## src/rtl/merge3_rr_sched_pkg.sv

```systemverilog
// Shared types, constants and the round-robin helper
// for the three-channel merge scheduler.
package merge_pkg;

    localparam int DW_DEFAULT = 8;
    localparam int NCH        = 3;

    typedef logic [1:0] ch_idx_t;

    localparam ch_idx_t CH_NONE = 2'd3;

    // First requesting channel after 'last', wrapping modulo NCH; CH_NONE when idle.
    function automatic ch_idx_t rr_next(input ch_idx_t last, input logic [NCH-1:0] req);
        ch_idx_t res;
        int      c;
        res = CH_NONE;
        for (int k = 1; k <= NCH; k++) begin
            c = (int'(last) + k) % NCH;
            if ((res == CH_NONE) && req[c[1:0]]) begin
                res = ch_idx_t'(c);
            end
        end
        return res;
    endfunction

endpackage

```

## src/rtl/merge3_rr_sched_fifo.sv

```systemverilog
// Single-clock per-channel FIFO; push is ignored when full and pop when empty,
// so the count can never leave 0..DEPTH.
module chan_fifo #(
    parameter  int DW    = 8,
    parameter  int DEPTH = 4,
    localparam int AW    = $clog2(DEPTH)
) (
    input  logic          i_clk,
    input  logic          i_rstn,
    input  logic          push_i,
    input  logic          pop_i,
    input  logic [DW-1:0] din_i,
    output logic [DW-1:0] dout_o,
    output logic          full_o,
    output logic          empty_o,
    output logic [AW:0]   count_o
);

    logic [DW-1:0] mem_q [DEPTH];
    logic [AW-1:0] wr_ptr_q, wr_ptr_d, rd_ptr_q, rd_ptr_d;
    logic [AW:0]   count_q, count_d;
    logic          push_ok_s, pop_ok_s;

    assign full_o    = (count_q == (AW+1)'(DEPTH));
    assign empty_o   = (count_q == (AW+1)'(0));
    assign count_o   = count_q;
    assign dout_o    = mem_q[rd_ptr_q];
    assign push_ok_s = push_i && !full_o;
    assign pop_ok_s  = pop_i && !empty_o;

    // Storage array; contents are don't-care until written.
    always_ff @(posedge i_clk) begin
        if (push_ok_s) begin
            mem_q[wr_ptr_q] <= din_i;
        end
    end

    // Pointer and occupancy next state; pointers wrap naturally at DEPTH.
    always_comb begin
        wr_ptr_d = push_ok_s ? (wr_ptr_q + AW'(1)) : wr_ptr_q;
        rd_ptr_d = pop_ok_s  ? (rd_ptr_q + AW'(1)) : rd_ptr_q;
        case ({push_ok_s, pop_ok_s})
            2'b10:   count_d = count_q + (AW+1)'(1);
            2'b01:   count_d = count_q - (AW+1)'(1);
            default: count_d = count_q;
        endcase
    end

    // Pointer and count registers.
    always_ff @(posedge i_clk or negedge i_rstn) begin
        if (!i_rstn) begin
            wr_ptr_q <= '0;
            rd_ptr_q <= '0;
            count_q  <= '0;
        end else begin
            wr_ptr_q <= wr_ptr_d;
            rd_ptr_q <= rd_ptr_d;
            count_q  <= count_d;
        end
    end

endmodule

```

## src/rtl/merge3_rr_sched.sv

```systemverilog
// Three buffered write channels merged round-robin into one registered
// output slot with a valid/ren handshake and sticky per-channel overflow.
module merge3_rr_sched
    import merge_pkg::*;
#(
    parameter int DW    = DW_DEFAULT,
    parameter int DEPTH = 4
) (
    input  logic           i_clk,
    input  logic           i_rstn,
    input  logic [NCH-1:0] wen,
    input  logic [DW-1:0]  i_data0,
    input  logic [DW-1:0]  i_data1,
    input  logic [DW-1:0]  i_data2,
    input  logic           ren,
    input  logic           freeze,
    input  logic           clr_ovf,
    output logic           valid,
    output logic [DW-1:0]  o_data,
    output logic [1:0]     o_src,
    output logic [NCH-1:0] full,
    output logic [NCH-1:0] ovf
);

    localparam int AW = $clog2(DEPTH);

    logic [DW-1:0]  din_s   [NCH];
    logic [DW-1:0]  dout_s  [NCH];
    logic [AW:0]    count_s [NCH];
    logic [NCH-1:0] full_s, empty_s, pop_s, ovf_set_s;
    logic           slot_free_s;
    ch_idx_t        grant_s;

    logic           valid_q, valid_d;
    logic [DW-1:0]  data_q, data_d;
    ch_idx_t        src_q, src_d;
    ch_idx_t        last_q, last_d;
    logic [NCH-1:0] ovf_q, ovf_d;

    assign din_s[0] = i_data0;
    assign din_s[1] = i_data1;
    assign din_s[2] = i_data2;

    for (genvar n = 0; n < NCH; n++) begin : g_ch
        chan_fifo #(.DW(DW), .DEPTH(DEPTH)) u_fifo (
            .i_clk   (i_clk),
            .i_rstn  (i_rstn),
            .push_i  (wen[n]),
            .pop_i   (pop_s[n]),
            .din_i   (din_s[n]),
            .dout_o  (dout_s[n]),
            .full_o  (full_s[n]),
            .empty_o (empty_s[n]),
            .count_o (count_s[n])
        );
        // Overflow is judged on the registered count, so a same-cycle pop does not rescue the write.
        assign ovf_set_s[n] = wen[n] && (count_s[n] == (AW+1)'(DEPTH));
        assign pop_s[n]     = (grant_s == ch_idx_t'(n));
    end

    assign slot_free_s = !valid_q || ren;

    // Grant selection: only when the slot can take a word and draining is enabled.
    always_comb begin
        grant_s = CH_NONE;
        if (slot_free_s && !freeze) begin
            grant_s = rr_next(last_q, ~empty_s);
        end else begin
            grant_s = CH_NONE;
        end
    end

    // Output slot, arbiter pointer and overflow next state.
    always_comb begin
        valid_d = valid_q;
        data_d  = data_q;
        src_d   = src_q;
        last_d  = last_q;
        if (slot_free_s) begin
            if (grant_s != CH_NONE) begin
                valid_d = 1'b1;
                src_d   = grant_s;
                last_d  = grant_s;
                case (grant_s)
                    2'd0:    data_d = dout_s[0];
                    2'd1:    data_d = dout_s[1];
                    2'd2:    data_d = dout_s[2];
                    default: data_d = data_q;
                endcase
            end else begin
                valid_d = 1'b0;
            end
        end else begin
            valid_d = valid_q;
        end
        ovf_d = (clr_ovf ? {NCH{1'b0}} : ovf_q) | ovf_set_s;
    end

    // Output slot, arbiter pointer and overflow registers.
    always_ff @(posedge i_clk or negedge i_rstn) begin
        if (!i_rstn) begin
            valid_q <= 1'b0;
            data_q  <= '0;
            src_q   <= 2'd0;
            last_q  <= 2'd2;
            ovf_q   <= '0;
        end else begin
            valid_q <= valid_d;
            data_q  <= data_d;
            src_q   <= src_d;
            last_q  <= last_d;
            ovf_q   <= ovf_d;
        end
    end

    assign valid  = valid_q;
    assign o_data = data_q;
    assign o_src  = src_q;
    assign full   = full_s;
    assign ovf    = ovf_q;

endmodule
```

## config.mk

```make
export PLATFORM = ihp-sg13g2
export DESIGN_NAME = merge3_rr_sched
export DESIGN_NICKNAME = d
export VERILOG_FILES = /design/src/rtl/merge3_rr_sched_pkg.sv /design/src/rtl/merge3_rr_sched_fifo.sv /design/src/rtl/merge3_rr_sched.sv
export SDC_FILE = /design/constraint.sdc
export NUM_CORES = 1
export LEC_CHECK = 0
export BUFFER_PORTS_ARGS = -buffer_cell sg13g2_buf_4
export CAP_MARGIN = 10
export CORE_UTILIZATION = 60
export DETAILED_ROUTE_END_ITERATION = 10
export PLACE_DENSITY = 0.83
export SYNTH_ARGS = -nofsm -noshare
export SYNTH_HDL_FRONTEND = slang
export SYNTH_HIERARCHICAL = 1
export SYNTH_SLANG_ARGS = --single-unit
```

## constraint.sdc

```tcl
create_clock -name i_clk -period 2.37 [get_ports i_clk]
set_input_delay 0.237 -clock i_clk [delete_from_list [all_inputs] [get_ports i_clk]]
set_output_delay 0.237 -clock i_clk [all_outputs]
set_load 0.02 [all_outputs]
```

After elaboration in Yosys (flattened, before gate mapping):

Memories as Yosys holds them, arrays and structs flattened.
Cells that the tools add are included.

* memories kept: 3
* logic and storage cells: 109
* output and inout port bits: 17
* register bits: 37
* bits in writable memories: 96

Memory list
* g_ch[0].u_fifo.mem_q: words 4, bits a word 8, rd ports 1, clocked after memory_dff 0, write ports 1, line merge3_rr_sched_fifo.sv:19 `logic [DW-1:0] mem_q [DEPTH];`
* g_ch[1].u_fifo.mem_q: words 4, bits a word 8, rd ports 1, clocked after memory_dff 0, write ports 1, line merge3_rr_sched_fifo.sv:19
* g_ch[2].u_fifo.mem_q: words 4, bits a word 8, rd ports 1, clocked after memory_dff 0, write ports 1, line merge3_rr_sched_fifo.sv:19

* eq/ne operators: 14
* magnitude comparators: 3
* bitwise logic cells: 2
* $add $sub $neg: 15
* muxes and demuxes: 24
* reduce and logical (&&, ||, !) cells: 31
* div/mod/pow operators: 3

Operator list (count)
* 32-bit by 3-bit modulo with 32-bit output, second input constant: 3
* 8-bit one-hot mux with 3 select lines: 1
* 3-bit one-hot mux with 2 select lines: 3
* 2-bit by 1-bit adder with 2-bit output, second input constant: 6
* 2-bit == test, second input constant: 6
* 1-bit logical AND: 12
* 2-bit 2-to-1 mux: 6
* 1-bit 2-to-1 mux: 10
* 3-bit by 1-bit adder with 3-bit output, second input constant: 3
* 3-bit == test, second input constant: 3
* 3-bit zero test: 3
* 2-bit by 3-bit < comparator with 1-bit output, second input constant: 3
* 3-bit by 1-bit subtractor with 3-bit output, second input constant: 3
* 2-bit by 1-bit == test with 1-bit output, second input constant: 4
* 1-bit zero test: 8
* 2-bit by 2-bit adder with 3-bit output, second input constant: 2
* 1-bit binary-select mux with 2-bit select: 3
* 2-bit nonzero test: 3
* 2-bit by 1-bit adder with 3-bit output, second input constant: 1
* 3-bit 2-to-1 mux: 1
* 3-bit NOT: 1
* 3-bit OR: 1
* 3-bit AND reduction: 1
* 3-bit nonzero test: 1
* 4 further kinds: 4

Longest topological paths before layout:

Gate-level depths: netlist of run 1.

* depth after elaboration: 18
* depth in mapped cells: 13
* gate-level depth less buffers: 9

Cells and area by module:

Netlist of run 1, hierarchy kept.

By module, submodules not included
* chan_fifo at g_ch[1].u_fifo: instances 1, sequential area each 1910.6 um2, area each 3383.9 um2, cells each 128
* chan_fifo at g_ch[2].u_fifo: instances 1, sequential area each 1910.6 um2, area each 3309.5 um2, cells each 126
* chan_fifo at g_ch[0].u_fifo: instances 1, sequential area each 1910.6 um2, area each 3302.2 um2, cells each 125
* merge3_rr_sched: instances 1, sequential area each 734.8 um2, area each 1398.9 um2, cells each 63

Worst setup path after synthesis of run 1:

No wires, ideal clock.

* kind: reg2reg
* from: register g_ch[1].u_fifo.count_q[0]
* to: register g_ch[1].u_fifo.count_q[2]
* stages on the path, launching flop included: 12
* slack: 0.755 ns
* arrival time: 1.494 ns
* path buffers: 3
* data required time: 2.249 ns
* library setup time: 0.121 ns
* path through: dfrbpq_1 -> buf_16 -> nor3_1 -> o21ai_1 -> a21o_1 -> nand3_1 -> buf_4 -> nor2_1 -> buf_1 -> nor2b_1 -> and4_2 -> nor3_1

* cells in the longest elaborated chain, start to end: 18
* elaborated cells between the ends (all ways): 30

RTL lines
* start, declared: line merge3_rr_sched_fifo.sv:21 `logic [AW:0] count_q, count_d;`
* start signal, assigned: line merge3_rr_sched_fifo.sv:58 `count_q <= count_d;`
* 3-bit zero test (*): line merge3_rr_sched_fifo.sv:25 `assign empty_o = (count_q == (AW+1)'(0));`
* net empty_s[1]: line merge3_rr_sched.sv:30 `logic [NCH-1:0] full_s, empty_s, pop_s, ovf_set_s;`
* 3-bit NOT (*): line merge3_rr_sched.sv:67 `grant_s = rr_next(last_q, ~empty_s);`
* 1-bit binary-select mux with 2-bit select: line merge3_rr_sched_pkg.sv:19 `if ((res == CH_NONE) && req[c[1:0]]) begin`
* 1-bit 2-to-1 mux (not written as such): line merge3_rr_sched_pkg.sv:19
* 2-bit 2-to-1 mux: line merge3_rr_sched_pkg.sv:19
* 2-bit 2-to-1 mux: line merge3_rr_sched.sv:66 `if (slot_free_s && !freeze) begin`
* 2-bit == test: line merge3_rr_sched_pkg.sv:19
* [4 not listed]
* 1-bit logical AND: line merge3_rr_sched_pkg.sv:19
* 2-bit 2-to-1 mux (*): line merge3_rr_sched_pkg.sv:19
* 2-bit 2-to-1 mux (*): line merge3_rr_sched.sv:66
* 2-bit by 1-bit == test with 1-bit output (*): line merge3_rr_sched.sv:58 `assign pop_s[n] = (grant_s == ch_idx_t'(n));`
* net pop_s[1]: line merge3_rr_sched.sv:30
* 1-bit logical AND (*): line merge3_rr_sched_fifo.sv:29 `assign pop_ok_s = pop_i && !empty_o;`
* 2-bit by 1-bit == test with 1-bit output / 2-bit == test (equally long branches): line merge3_rr_sched_fifo.sv:42 `case ({push_ok_s, pop_ok_s})`
* 3-bit one-hot mux with 2 select lines / 2-bit nonzero test (equally long branches)

The timed path passes the listed nets; every way through them passes the cells marked *. The select of a mux whose other input is x is not followed.
A chain may end at the register's enable or synchronous reset.

Worst setup path after layout of run 1:

* from: register g_ch[1].u_fifo.count_q[0]
* to: register g_ch[2].u_fifo.count_q[0]

* cells in the longest elaborated chain, start to end: 18
* elaborated cells between the ends (all ways): 24

RTL lines (line)
* 3-bit zero test (*): merge3_rr_sched_fifo.sv:25
* net empty_s[1]: merge3_rr_sched.sv:30
* 3-bit NOT (*): merge3_rr_sched.sv:67
* 1-bit binary-select mux with 2-bit select: merge3_rr_sched_pkg.sv:19
* 1-bit 2-to-1 mux (not written as such): merge3_rr_sched_pkg.sv:19
* 2-bit 2-to-1 mux: merge3_rr_sched_pkg.sv:19
* 2-bit 2-to-1 mux: merge3_rr_sched.sv:66
* 2-bit == test: merge3_rr_sched_pkg.sv:19
* [4 not listed]
* 1-bit logical AND: merge3_rr_sched_pkg.sv:19
* 2-bit 2-to-1 mux (*): merge3_rr_sched_pkg.sv:19
* 2-bit 2-to-1 mux (*): merge3_rr_sched.sv:66
* 2-bit == test (*): merge3_rr_sched.sv:58
* net pop_s[2]: merge3_rr_sched.sv:30
* 1-bit logical AND (*): merge3_rr_sched_fifo.sv:29
* 2-bit by 1-bit == test with 1-bit output / 2-bit == test (equally long branches): merge3_rr_sched_fifo.sv:42
* 3-bit one-hot mux with 2 select lines / 2-bit nonzero test (equally long branches)
* end signal, assigned: merge3_rr_sched_fifo.sv:58
* end, declared: merge3_rr_sched_fifo.sv:21

Marked as above.

==> results of run 1 <==
## state kept, by name, summed over array words and instances, names as in the netlist
register / cells
g_ch.u_fifo/count_o: 9
g_ch.u_fifo/mem_q: 96
g_ch.u_fifo/rd_ptr_q: 6
g_ch.u_fifo/wr_ptr_q: 6
last_q: 2
o_data: 8
o_src: 1
ovf: 3
valid: 1
## layout make-up
class	count	area (um2)
flip-flops and latches	132	6470
fillers	711	4810
multi-input cells	267	4410
repair buffers	101	1340
clock buffers	49	856
tie cells	96	697
inverters	14	87.1
clock inverters	4	21.8
## worst max-delay path, cell delays in order (launching register included)
cell,delay (ns)
dfrbpq_1,0.20
nor3_1,0.37
a21oi_1,0.10
nand2b_1,0.07
nand3_1,0.26
nor2_1,0.36
mux2_1,0.18
nor2_1,0.04
nor3_1,0.16
a21o_1,0.13
## layer usage
layer / routed length [um] / vias to the layer above / GRT usage [%]
Metal2: 11000 / 1841 / 22.7
Metal5: 0 / - / 0
Metal1: - / 2086 / -
Metal4: 260 / 0 / 0.165
Metal3: 7840 / 57 / 12.8
## power by group
group	total (mW)	switching [mW]	internal (mW)
Clock	1.64	0.630	1.01
Sequential	5.03	0.487	4.54
Combinational	2.62	1.04	1.57
Total	9.28	2.16	7.12
## layout by cell type (no fill, tap or decap)
cell and n:
dfrbpq_1 132, mux2_1 102, tiehi 96, buf_4 81, mux4_1 32, dlygate4sd3_1 28
buf_1 25, nand2_1 16, inv_1 16, buf_8 16, nor3_1 13, o21ai_1 13
nor2_1 13, a21oi_1 12, nand3_1 11, xnor2_1 9, nand2b_1 7, and3_1 5
a21o_1 5, nand2_2 5, nor2b_1 5, nor3_2 4, xor2_1 4, nor2_2 3
and4_1 3, nor2b_2 2, inv_4 2, a21oi_2 1, and2_1 1, and4_2 1
## metrics by stage
step / area (um2) / utilization [%] / hold WS [ns]
after global routing: 13900 / 74.3 / 0.0200
after detailed placement: 12500 / 67.1 / 0.288
after global placement: 12500 / 67.1 / 0.280
final: 13900 / 74.3 / 0.0222
after CTS: 13700 / 73.3 / 0.000828
after floorplan: 12100 / - / 0.280
## logic make-up (layout without fill, tap and decap cells)
logic type | after synthesis | after routing | synth area share [%]
muxes | 134 | 134 | 26.9
DFF | 132 | 132 | 56.8
and+or+nand+nor | 89 | 89 | 7.44
buffers and inverters | 40 | 168 | 4.35
AOI/OAI and AO/OA | 31 | 31 | 2.68
xor gates and xnor gates | 13 | 13 | 1.66
other | 3 | 96 | 0.191
## worst max path at each step
stage	to	slack, ns	cells after the start
detailed placement	g_ch[0].u_fifo/rd_ptr_q[1]	0.51	9
CTS	g_ch[0].u_fifo/rd_ptr_q[1]	0.51	9
floorplan	g_ch[1].u_fifo/count_o[2]	0.75	11
finish	g_ch[2].u_fifo/count_o[0]	0.38	9
global placement	g_ch[2].u_fifo/rd_ptr_q[1]	0.53	9
global route	g_ch[2].u_fifo/count_o[0]	0.24	9
==> results.json, run 1 <==
{
  "whs_path_depth": 3,
  "leakage_nw": 416,
  "setup_ws_ns": 0.375,
  "die_area_um2": 29900,
  "portBuffers": 48,
  "cts_buffers": 49,
  "synth.area.top_cells": "dfrbpq_1, mux2_1, mux4_1, buf_16, xnor2_1",
  "rrSetupSlack_ns": 0.38,
  "crit_type": "flip-flop to flip-flop",
  "layout-drive-gt1-share_pct": 17.3,
  "powerDensity_nw_per_um2": 669,
  "drt_iter0_drc": 187,
  "initial_core_util_pct": 61.0,
  "violations": "fanout limit",
  "fin_tns_setup_ns": 0,
  "status": "complete, but fails checks",
  "synth_cell_type_count": 31,
  "grt_start_max_net_pins": 17,
  "insertion_delay_ns": 0.44,
  "synth_common_cells": "dfrbpq_1, mux2_1, mux4_1, nand2_1",
  "endpoint_kind": "flip-flop",
  "yosysTopAreaCell": "dfrbpq_1",
  "synth_top_area_share_pct": 56.8,
  "gp_congestion": 0.489,
  "worst_pin_slew_ns": 0.636,
  "min_period_ns": 1.99,
  "vias": 3984,
  "area_delta_synth_final_pct": 21.8,
  "core_um2": 18700,
  "die_w_um": 173,
  "root_buffer": "buf_4",
  "wl_um": 19100,
  "cts_tree": "done",
  "crit_fanout": 8,
  "ys_ff_latch": 132,
  "avgRoutedWirePerCell_um": 28.8,
  "hold_end": "valid",
  "fin_nets": 693,
  "die_y_um": 173,
  "drv_cap": 0,
  "ctsResizeCount": 0,
  "dp_cells": 582,
  "ys_seq_area_share_pct": 56.8,
  "clkSinkCount": 132,
  "rows": 36,
  "clk_pin_slew_ns": 0.04,
  "drc_errors": 0,
  "arrival_ns": 2.31,
  "antenna_cells": 0,
  "antenna_left": 0,
  "reg2reg_to": "g_ch[2].u_fifo/count_o[0]",
  "syn_area_per_cell_um2": 25.8,
  "hold_buffers": 17,
  "hold_path_class": "primary input to flip-flop",
  "globalRouteOverflowTotal": 0,
  "synthCells": 442,
  "drv_fanout": 1,
  "r2r_start": "g_ch[1].u_fifo/count_o[0]",
  "grtUsageTotal_pct": 8.61,
  "ios": 49,
  "grt_pass1_wl_um": 29400,
  "grt_antenna_before_repair": 0,
  "fin_cells": 663,
  "ys.flop_type": "dfrbpq_1",
  "drv_slew": 0,
  "vdd_drop_max_mv": 8.33,
  "cp.required_ns": 2.69,
  "cts_setup_buffers": 0,
  "htreeDepth": 5,
  "synth_area_um2": 11400,
  "drt-pass1-iter-count": 4,
  "finalSetupViolCount": 0,
  "first_global_vias": 4250,
  "dp_hpwl_um": 13500,
  "timing.slew.headroom_pct": 74.6,
  "reg2regPathDepth": 9,
  "yosysMostFrequentCell": "dfrbpq_1",
  "skew_ns": 0.0152,
  "rsz0062_at_grt": "false",
  "ctsLongestPathBuffers": 3,
  "finalPower_mw": 9.28,
  "finalHoldViolations": 0,
  "crit_start": "g_ch[1].u_fifo/count_o[0]",
  "pre_cts_slack_ns": 0.509,
  "via_per_inst": 6.01,
  "holdCritStartpoint": "ren",
  "critPathLaunchType": "flip-flop",
  "period_share_pct": 84.2,
  "yosys_warnings": 6,
  "nWellTaps": 0,
  "fmax_mhz": 501
}
Note: power is estimated with default switching activity, not from simulation.
==> inputs of run 2 (changes only) <==
CORE_UTILIZATION = 54   (was 60)
PLACE_DENSITY = 0.78   (was 0.83)
clock period = 1.8 ns   (was 2.37 ns; I/O delays follow)
==> run 2 against run 1 <==
Effect of this change:
- the run still ends with fanout limit unresolved
- via count increased by 0.58%
- non-clock buffer count fell by 5
- total power up 48%
- clock power is 130% higher
- final area is 3.9% higher
- die area up 8.8%
- register-to-register slack lost 0.22 ns
- first-iteration DRC count down 12%
- sequential share of layout area down 1.7 points
- cell count is 0.75% lower
- critical endpoint is now g_ch[0].u_fifo/count_o[0]
- highest routed layer unchanged
==> results.json, run 2 (synthesized netlist as in run 1, its figures left out) <==
{
  "status": "complete, but fails checks",
  "violations": "fanout limit",
  "ctsLongestPathBuffers": 3,
  "core_um2": 20800,
  "drt-pass1-iter-count": 4,
  "drv_cap": 0,
  "wl_um": 19000,
  "grtUsageTotal_pct": 8.11,
  "root_buffer": "buf_8",
  "die_y_um": 180,
  "reg2regPathDepth": 10,
  "clk_pin_slew_ns": 0.02,
  "leakage_nw": 531,
  "cp_slowest_cell": "nor3_1",
  "grt_pass1_wl_um": 30200,
  "nWellTaps": 0,
  "rrSetupSlack_ns": 0.16,
  "cts_buffers": 49,
  "design_area_um2": 14400,
  "cts_tree": "done",
  "finalPower_mw": 13.8,
  "crit_fanout": 6,
  "hold_path_class": "primary input to flip-flop",
  "pwr-share-comb_pct": 24.7,
  "cts_setup_buffers": 0,
  "gp_congestion": 0.491,
  "fin_tns_setup_ns": 0,
  "antenna_left": 0,
  "endpoint_kind": "flip-flop",
  "fin_nets": 688,
  "area_delta_synth_final_pct": 26.5,
  "antenna_cells": 0,
  "pwr-share-seq_pct": 48.4,
  "place_area_um2": 12600,
  "ios": 49,
  "crit_type": "flip-flop to flip-flop",
  "drv_fanout": 1,
  "clkPwrFrac_pct": 26.9,
  "insertion_delay_ns": 0.37,
  "rows": 38,
  "first_global_vias": 4308,
  "whs_path_depth": 2,
  "mostFrequentLayoutCell": "dfrbpq_1",
  "fin_cells": 658,
  "largest_reg_flops": 96,
  "min_period_ns": 1.64,
  "hold_slack_ns": 0.0229,
  "initial_core_util_pct": 54.7,
  "path_cells": "nor3_1 -> a21oi_1 -> nand2b_1 -> nand3_1 -> nor2_2 -> buf_1 -> nand3_1 -> o21ai_1 -> nor3_1 -> a21o_1",
  "period_share_pct": 91.2,
  "htreeDepth": 5,
  "final_cell_mix": "dfrbpq_1, mux2_1, tiehi",
  "timing.slew.headroom_pct": 82.1,
  "fmax_mhz": 609,
  "grt_antenna_before_repair": 0,
  "avgRoutedWirePerCell_um": 28.8,
  "globalRouteOverflowTotal": 0,
  "grt_start_max_net_pins": 17,
  "r2r_start": "g_ch[1].u_fifo/count_o[0]",
  "drc_errors": 0,
  "dp_hpwl_um": 13400,
  "critPathLaunchType": "flip-flop",
  "top_register": "g_ch.u_fifo/mem_q",
  "drv_slew": 0,
  "reg2reg_to": "g_ch[0].u_fifo/count_o[0]",
  "hold_end": "g_ch[1].u_fifo/mem_q[3][7]",
  "holdCritStartpoint": "i_data1[7]",
  "cp.required_ns": 2.04,
  "powerDensity_nw_per_um2": 955,
  "die_area_um2": 32500,
  "worst_pin_slew_ns": 0.450,
  "layout-drive-gt1-share_pct": 18.7,
  "skew_ns": 0.0157,
  "p_switching_mw": 3.06,
  "vias": 4007,
  "dp_cells": 588,
  "finalHoldViolations": 0,
  "finalSetupViolCount": 0,
  "vdd_drop_max_mv": 14.0,
  "clkSinkCount": 132,
  "p_sw_share_pct": 22.2,
  "die_w_um": 180,
  "intPower_mw": 10.7,
  "portBuffers": 48,
  "slowest_delay_ns": 0.22,
  "arrival_ns": 1.88,
  "via_per_inst": 6.09,
  "drt_iter0_drc": 165
}
==> run 2: changes by cell type in the layout (fill, tap and decap cells not counted), sizes merged <==
cell,before,now
dlygate4sd3,28,17
buf,122,128
==> run 2: area by class of cell <==
cell class / instances / area, um2
Sequential cell: 132 / 6470
Inverter: 14 / 87.1
Fill cell: 852 / 6410
Timing Repair Buffer: 96 / 1200
Multi-Input combinational cell: 267 / 4430
Clock inverter: 4 / 21.8
Clock buffer: 49 / 1500
Tie cell: 96 / 697
==> run 2: metrics by stage <==
| stage | util [%] | setup slack, ns |
|---|---|---|
| 2_1_floorplan | - | 0.185 |
| 3_3_place_gp | 60.5 | 0.270 |
| 3_5_place_dp | 60.5 | 0.108 |
| 4_1_cts | 68.0 | 0.0616 |
| 5_1_grt | 69.2 | -0.000658 |
| 6_report | 69.2 | 0.159 |
==> run 2: how the worst max path moves through the flow <==
stage,end,from
finish,g_ch[0].u_fifo/count_o[0],g_ch[1].u_fifo/count_o[0]
global route,g_ch[0].u_fifo/count_o[0],g_ch[1].u_fifo/count_o[0]
CTS,g_ch[0].u_fifo/count_o[0],g_ch[0].u_fifo/count_o[2]
detailed placement,g_ch[0].u_fifo/count_o[0],g_ch[0].u_fifo/count_o[2]
global placement,g_ch[2].u_fifo/rd_ptr_q[1],g_ch[0].u_fifo/count_o[2]
floorplan,g_ch[1].u_fifo/count_o[2],g_ch[1].u_fifo/count_o[0]
==> run 2: power by group through the flow <==
stage | Combinational [mW] | Clock [mW] | Sequential [mW]
after global placement | 3.27 | 0 | 6.63
after floorplan | 2.75 | 0 | 6.47
after global routing | 3.68 | 3.88 | 6.80
after detailed placement | 3.36 | 0 | 6.69
after CTS | 3.40 | 3.73 | 6.67
final | 3.41 | 3.70 | 6.66
==> run 2: per-layer routing <==
| layer | wire, um | track usage (%) | vias up |
|---|---|---|---|
| Metal1 | - | - | 2075 |
| Metal2 | 9960 | 20.5 | 1828 |
| Metal3 | 8360 | 12.7 | 104 |
| Metal4 | 646 | 0.110 | 0 |
| Metal5 | 0 | 0 | - |
==> run 2: timing repair <==
item | CTS | global route
setup endpoints to repair | 0 | 10
hold buffers | 3 | 14
endpoints found under the hold margin | 5 | 38
gates resized for setup | 0 | 5
==> run 2: worst max-delay path, delay by kind of cell, from the launching register on <==
kind	cells	cell delay [ns]
and+or+nand+nor	6	0.87
AOI/OAI and AO/OA	3	0.27
DFF	1	0.20
buffers and inverters	1	0.15
==> inputs of run 3 (changes only) <==
clock period = 1.3 ns   (was 1.8 ns; I/O delays follow)
==> run 3 against run 2 <==
Effect of this change:
- the run ends with fanout limit, setup timing unresolved
- sequential power rose by 38%
- worst hold slack improved by 0.0049 ns
- die area unchanged
- final area up 5.6%
- sequential share of layout area decreased by 2.3 points
- routed wire length grew 2.9%
==> results.json, run 3 (synthesized netlist as in run 1, its figures left out) <==
{
  "vdd_drop_max_mv": 22.3,
  "core_um2": 20800,
  "fin_tns_setup_ns": -0.780,
  "globalRouteOverflowTotal": 0,
  "leakage_nw": 501,
  "skew_ns": 0.0118,
  "setup_ws_ns": -0.104,
  "root_buffer": "buf_8",
  "wl_metal3_um": 8440,
  "avgRoutedWirePerCell_um": 27.5,
  "via_per_inst": 5.80,
  "min_period_ns": 1.40,
  "reg2regPathDepth": 11,
  "vias": 4109,
  "finalHoldViolations": 0,
  "fmax_mhz": 712,
  "area_delta_synth_final_pct": 33.6,
  "rows": 38,
  "whs_path_depth": 4,
  "rsz0062_at_grt": "true",
  "grt_antenna_before_repair": 0,
  "fin_nets": 738,
  "top_register": "g_ch.u_fifo/mem_q",
  "endpoint_kind": "flip-flop",
  "mostFrequentLayoutCell": "dfrbpq_1",
  "drv_fanout": 1,
  "pwr-share-seq_pct": 46.7,
  "arrival_ns": 1.64,
  "crit_fanout": 6,
  "nFillCells": 785,
  "ios": 49,
  "drt_iter0_drc": 241,
  "pre_cts_slack_ns": -0.0583,
  "portBuffers": 48,
  "nWellTaps": 0,
  "period_share_pct": 108,
  "drc_errors": 0,
  "grtUsageTotal_pct": 8.07,
  "grt_pass1_wl_um": 30400,
  "hold_slack_ns": 0.0278,
  "antenna_left": 0,
  "gp_congestion": 0.500,
  "cts_buffers": 49,
  "p_sw_share_pct": 22.7,
  "worst_pin_slew_ns": 0.249,
  "finish.utilization_pct": 73.1,
  "intPower_mw": 15.2,
  "finalPower_mw": 19.7,
  "final_cell_mix": "dfrbpq_1, mux2_1, tiehi",
  "violations": "fanout limit, setup timing",
  "cts_tree": "done",
  "die_y_um": 180,
  "htreeDepth": 5,
  "grt_start_max_net_pins": 17,
  "initial_core_util_pct": 54.7,
  "p_switching_mw": 4.46,
  "powerDensity_nw_per_um2": 1290,
  "pwr-share-comb_pct": 27.2,
  "drv_cap": 0,
  "hold_path_class": "primary input to flip-flop",
  "first_global_vias": 4497,
  "cp.required_ns": 1.53,
  "layout-drive-gt1-share_pct": 26.7,
  "timing.slew.headroom_pct": 90.1,
  "drt-pass1-iter-count": 4,
  "finalSetupViolCount": 14,
  "ctsLongestPathBuffers": 3,
  "die_w_um": 180,
  "critPathLaunchType": "flip-flop",
  "status": "complete, but fails checks",
  "clkPwrFrac_pct": 26.2,
  "antenna_cells": 0,
  "dr_wl_metal4_um": 127,
  "wl_um": 19500,
  "insertion_delay_ns": 0.37,
  "dp_hpwl_um": 13400,
  "drv_slew": 0,
  "largest_reg_flops": 96,
  "clkSinkCount": 132,
  "clk_pin_slew_ns": 0.02,
  "die_area_um2": 32500,
  "crit_type": "flip-flop to flip-flop",
  "wl_metal2_um": 11000
}
[run 3: worst paths after layout]
| path | slack [ns] | from | end |
|---|---|---|---|
| max | -0.10 | g_ch[1].u_fifo/count_o[2] | g_ch[1].u_fifo/count_o[1] |
| min | 0.03 | wen[0] | g_ch[0].u_fifo/wr_ptr_q[1] |
| max reg2reg | -0.10 | g_ch[1].u_fifo/count_o[2] | g_ch[1].u_fifo/count_o[1] |
| min reg2reg | 0.29 | ovf[2] | ovf[2] |
| max in group asynchronous | 0.63 | i_rstn | g_ch[0].u_fifo/rd_ptr_q[0] |
| min in group asynchronous | 0.36 | i_rstn | o_data[7] |
[run 3: worst max-delay path: stages, from the launching register on]
cell      delay, ns
dfrbpq_2       0.18
nor3_2         0.18
buf_1          0.12
nand2_2        0.05
a21o_1         0.13
nand3_1        0.10
nor2_2         0.07
buf_8          0.09
nor2b_2        0.09
nand2_1        0.08
o21ai_1        0.06
mux2_1         0.14
[run 3: per-layer routing]
metal / part of all wire, % / GRT usage, % / vias to the layer above
Metal1: - / - / 2173
Metal2: 56 / 20.6 / 1903
Metal3: 43 / 12.6 / 33
Metal4: 0.65 / 0 / 0
Metal5: 0 / 0 / -
[run 3: repair_timing]
| item | in CTS | in global routing |
|---|---|---|
| hold endpoints to repair | 104 | 0 |
| hold buffers | 30 | 0 |
| endpoints found under the setup margin | 8 | 61 |
| pin swaps | 7 | 16 |
| setup buffers | 11 | 9 |
| gates resized for setup | 6 | 32 |
[run 3: metrics by stage]
| stage | instance area [um2] | instances |
|---|---|---|
| finish | 15200 | 709 |
| global route | 15200 | 709 |
| CTS | 15000 | 701 |
| detailed placement | 12900 | 606 |
| global placement | 12900 | 606 |
| floorplan | 12200 | 535 |
[run 3: area by class of cell]
type	instances	area [um2]	share of cell area, %
multi-input combinational	267	4580	30.1
timing repair buffer	146	1840	12.1
clock inverter	4	21.8	0.143
sequential	132	6480	42.5
inverter	14	107	0.703
clock buffer	50	1510	9.93
tie	96	697	4.58
[run 3: power by group through the flow]
stage	clock (mW)	sequential (mW)	combinational, mW
final	5.14	9.17	5.34
after global routing	5.38	9.34	5.74
after CTS	5.17	9.18	5.13
after detailed placement	0	9.21	4.94
after global placement	0	9.13	4.83
after floorplan	0	8.98	3.91
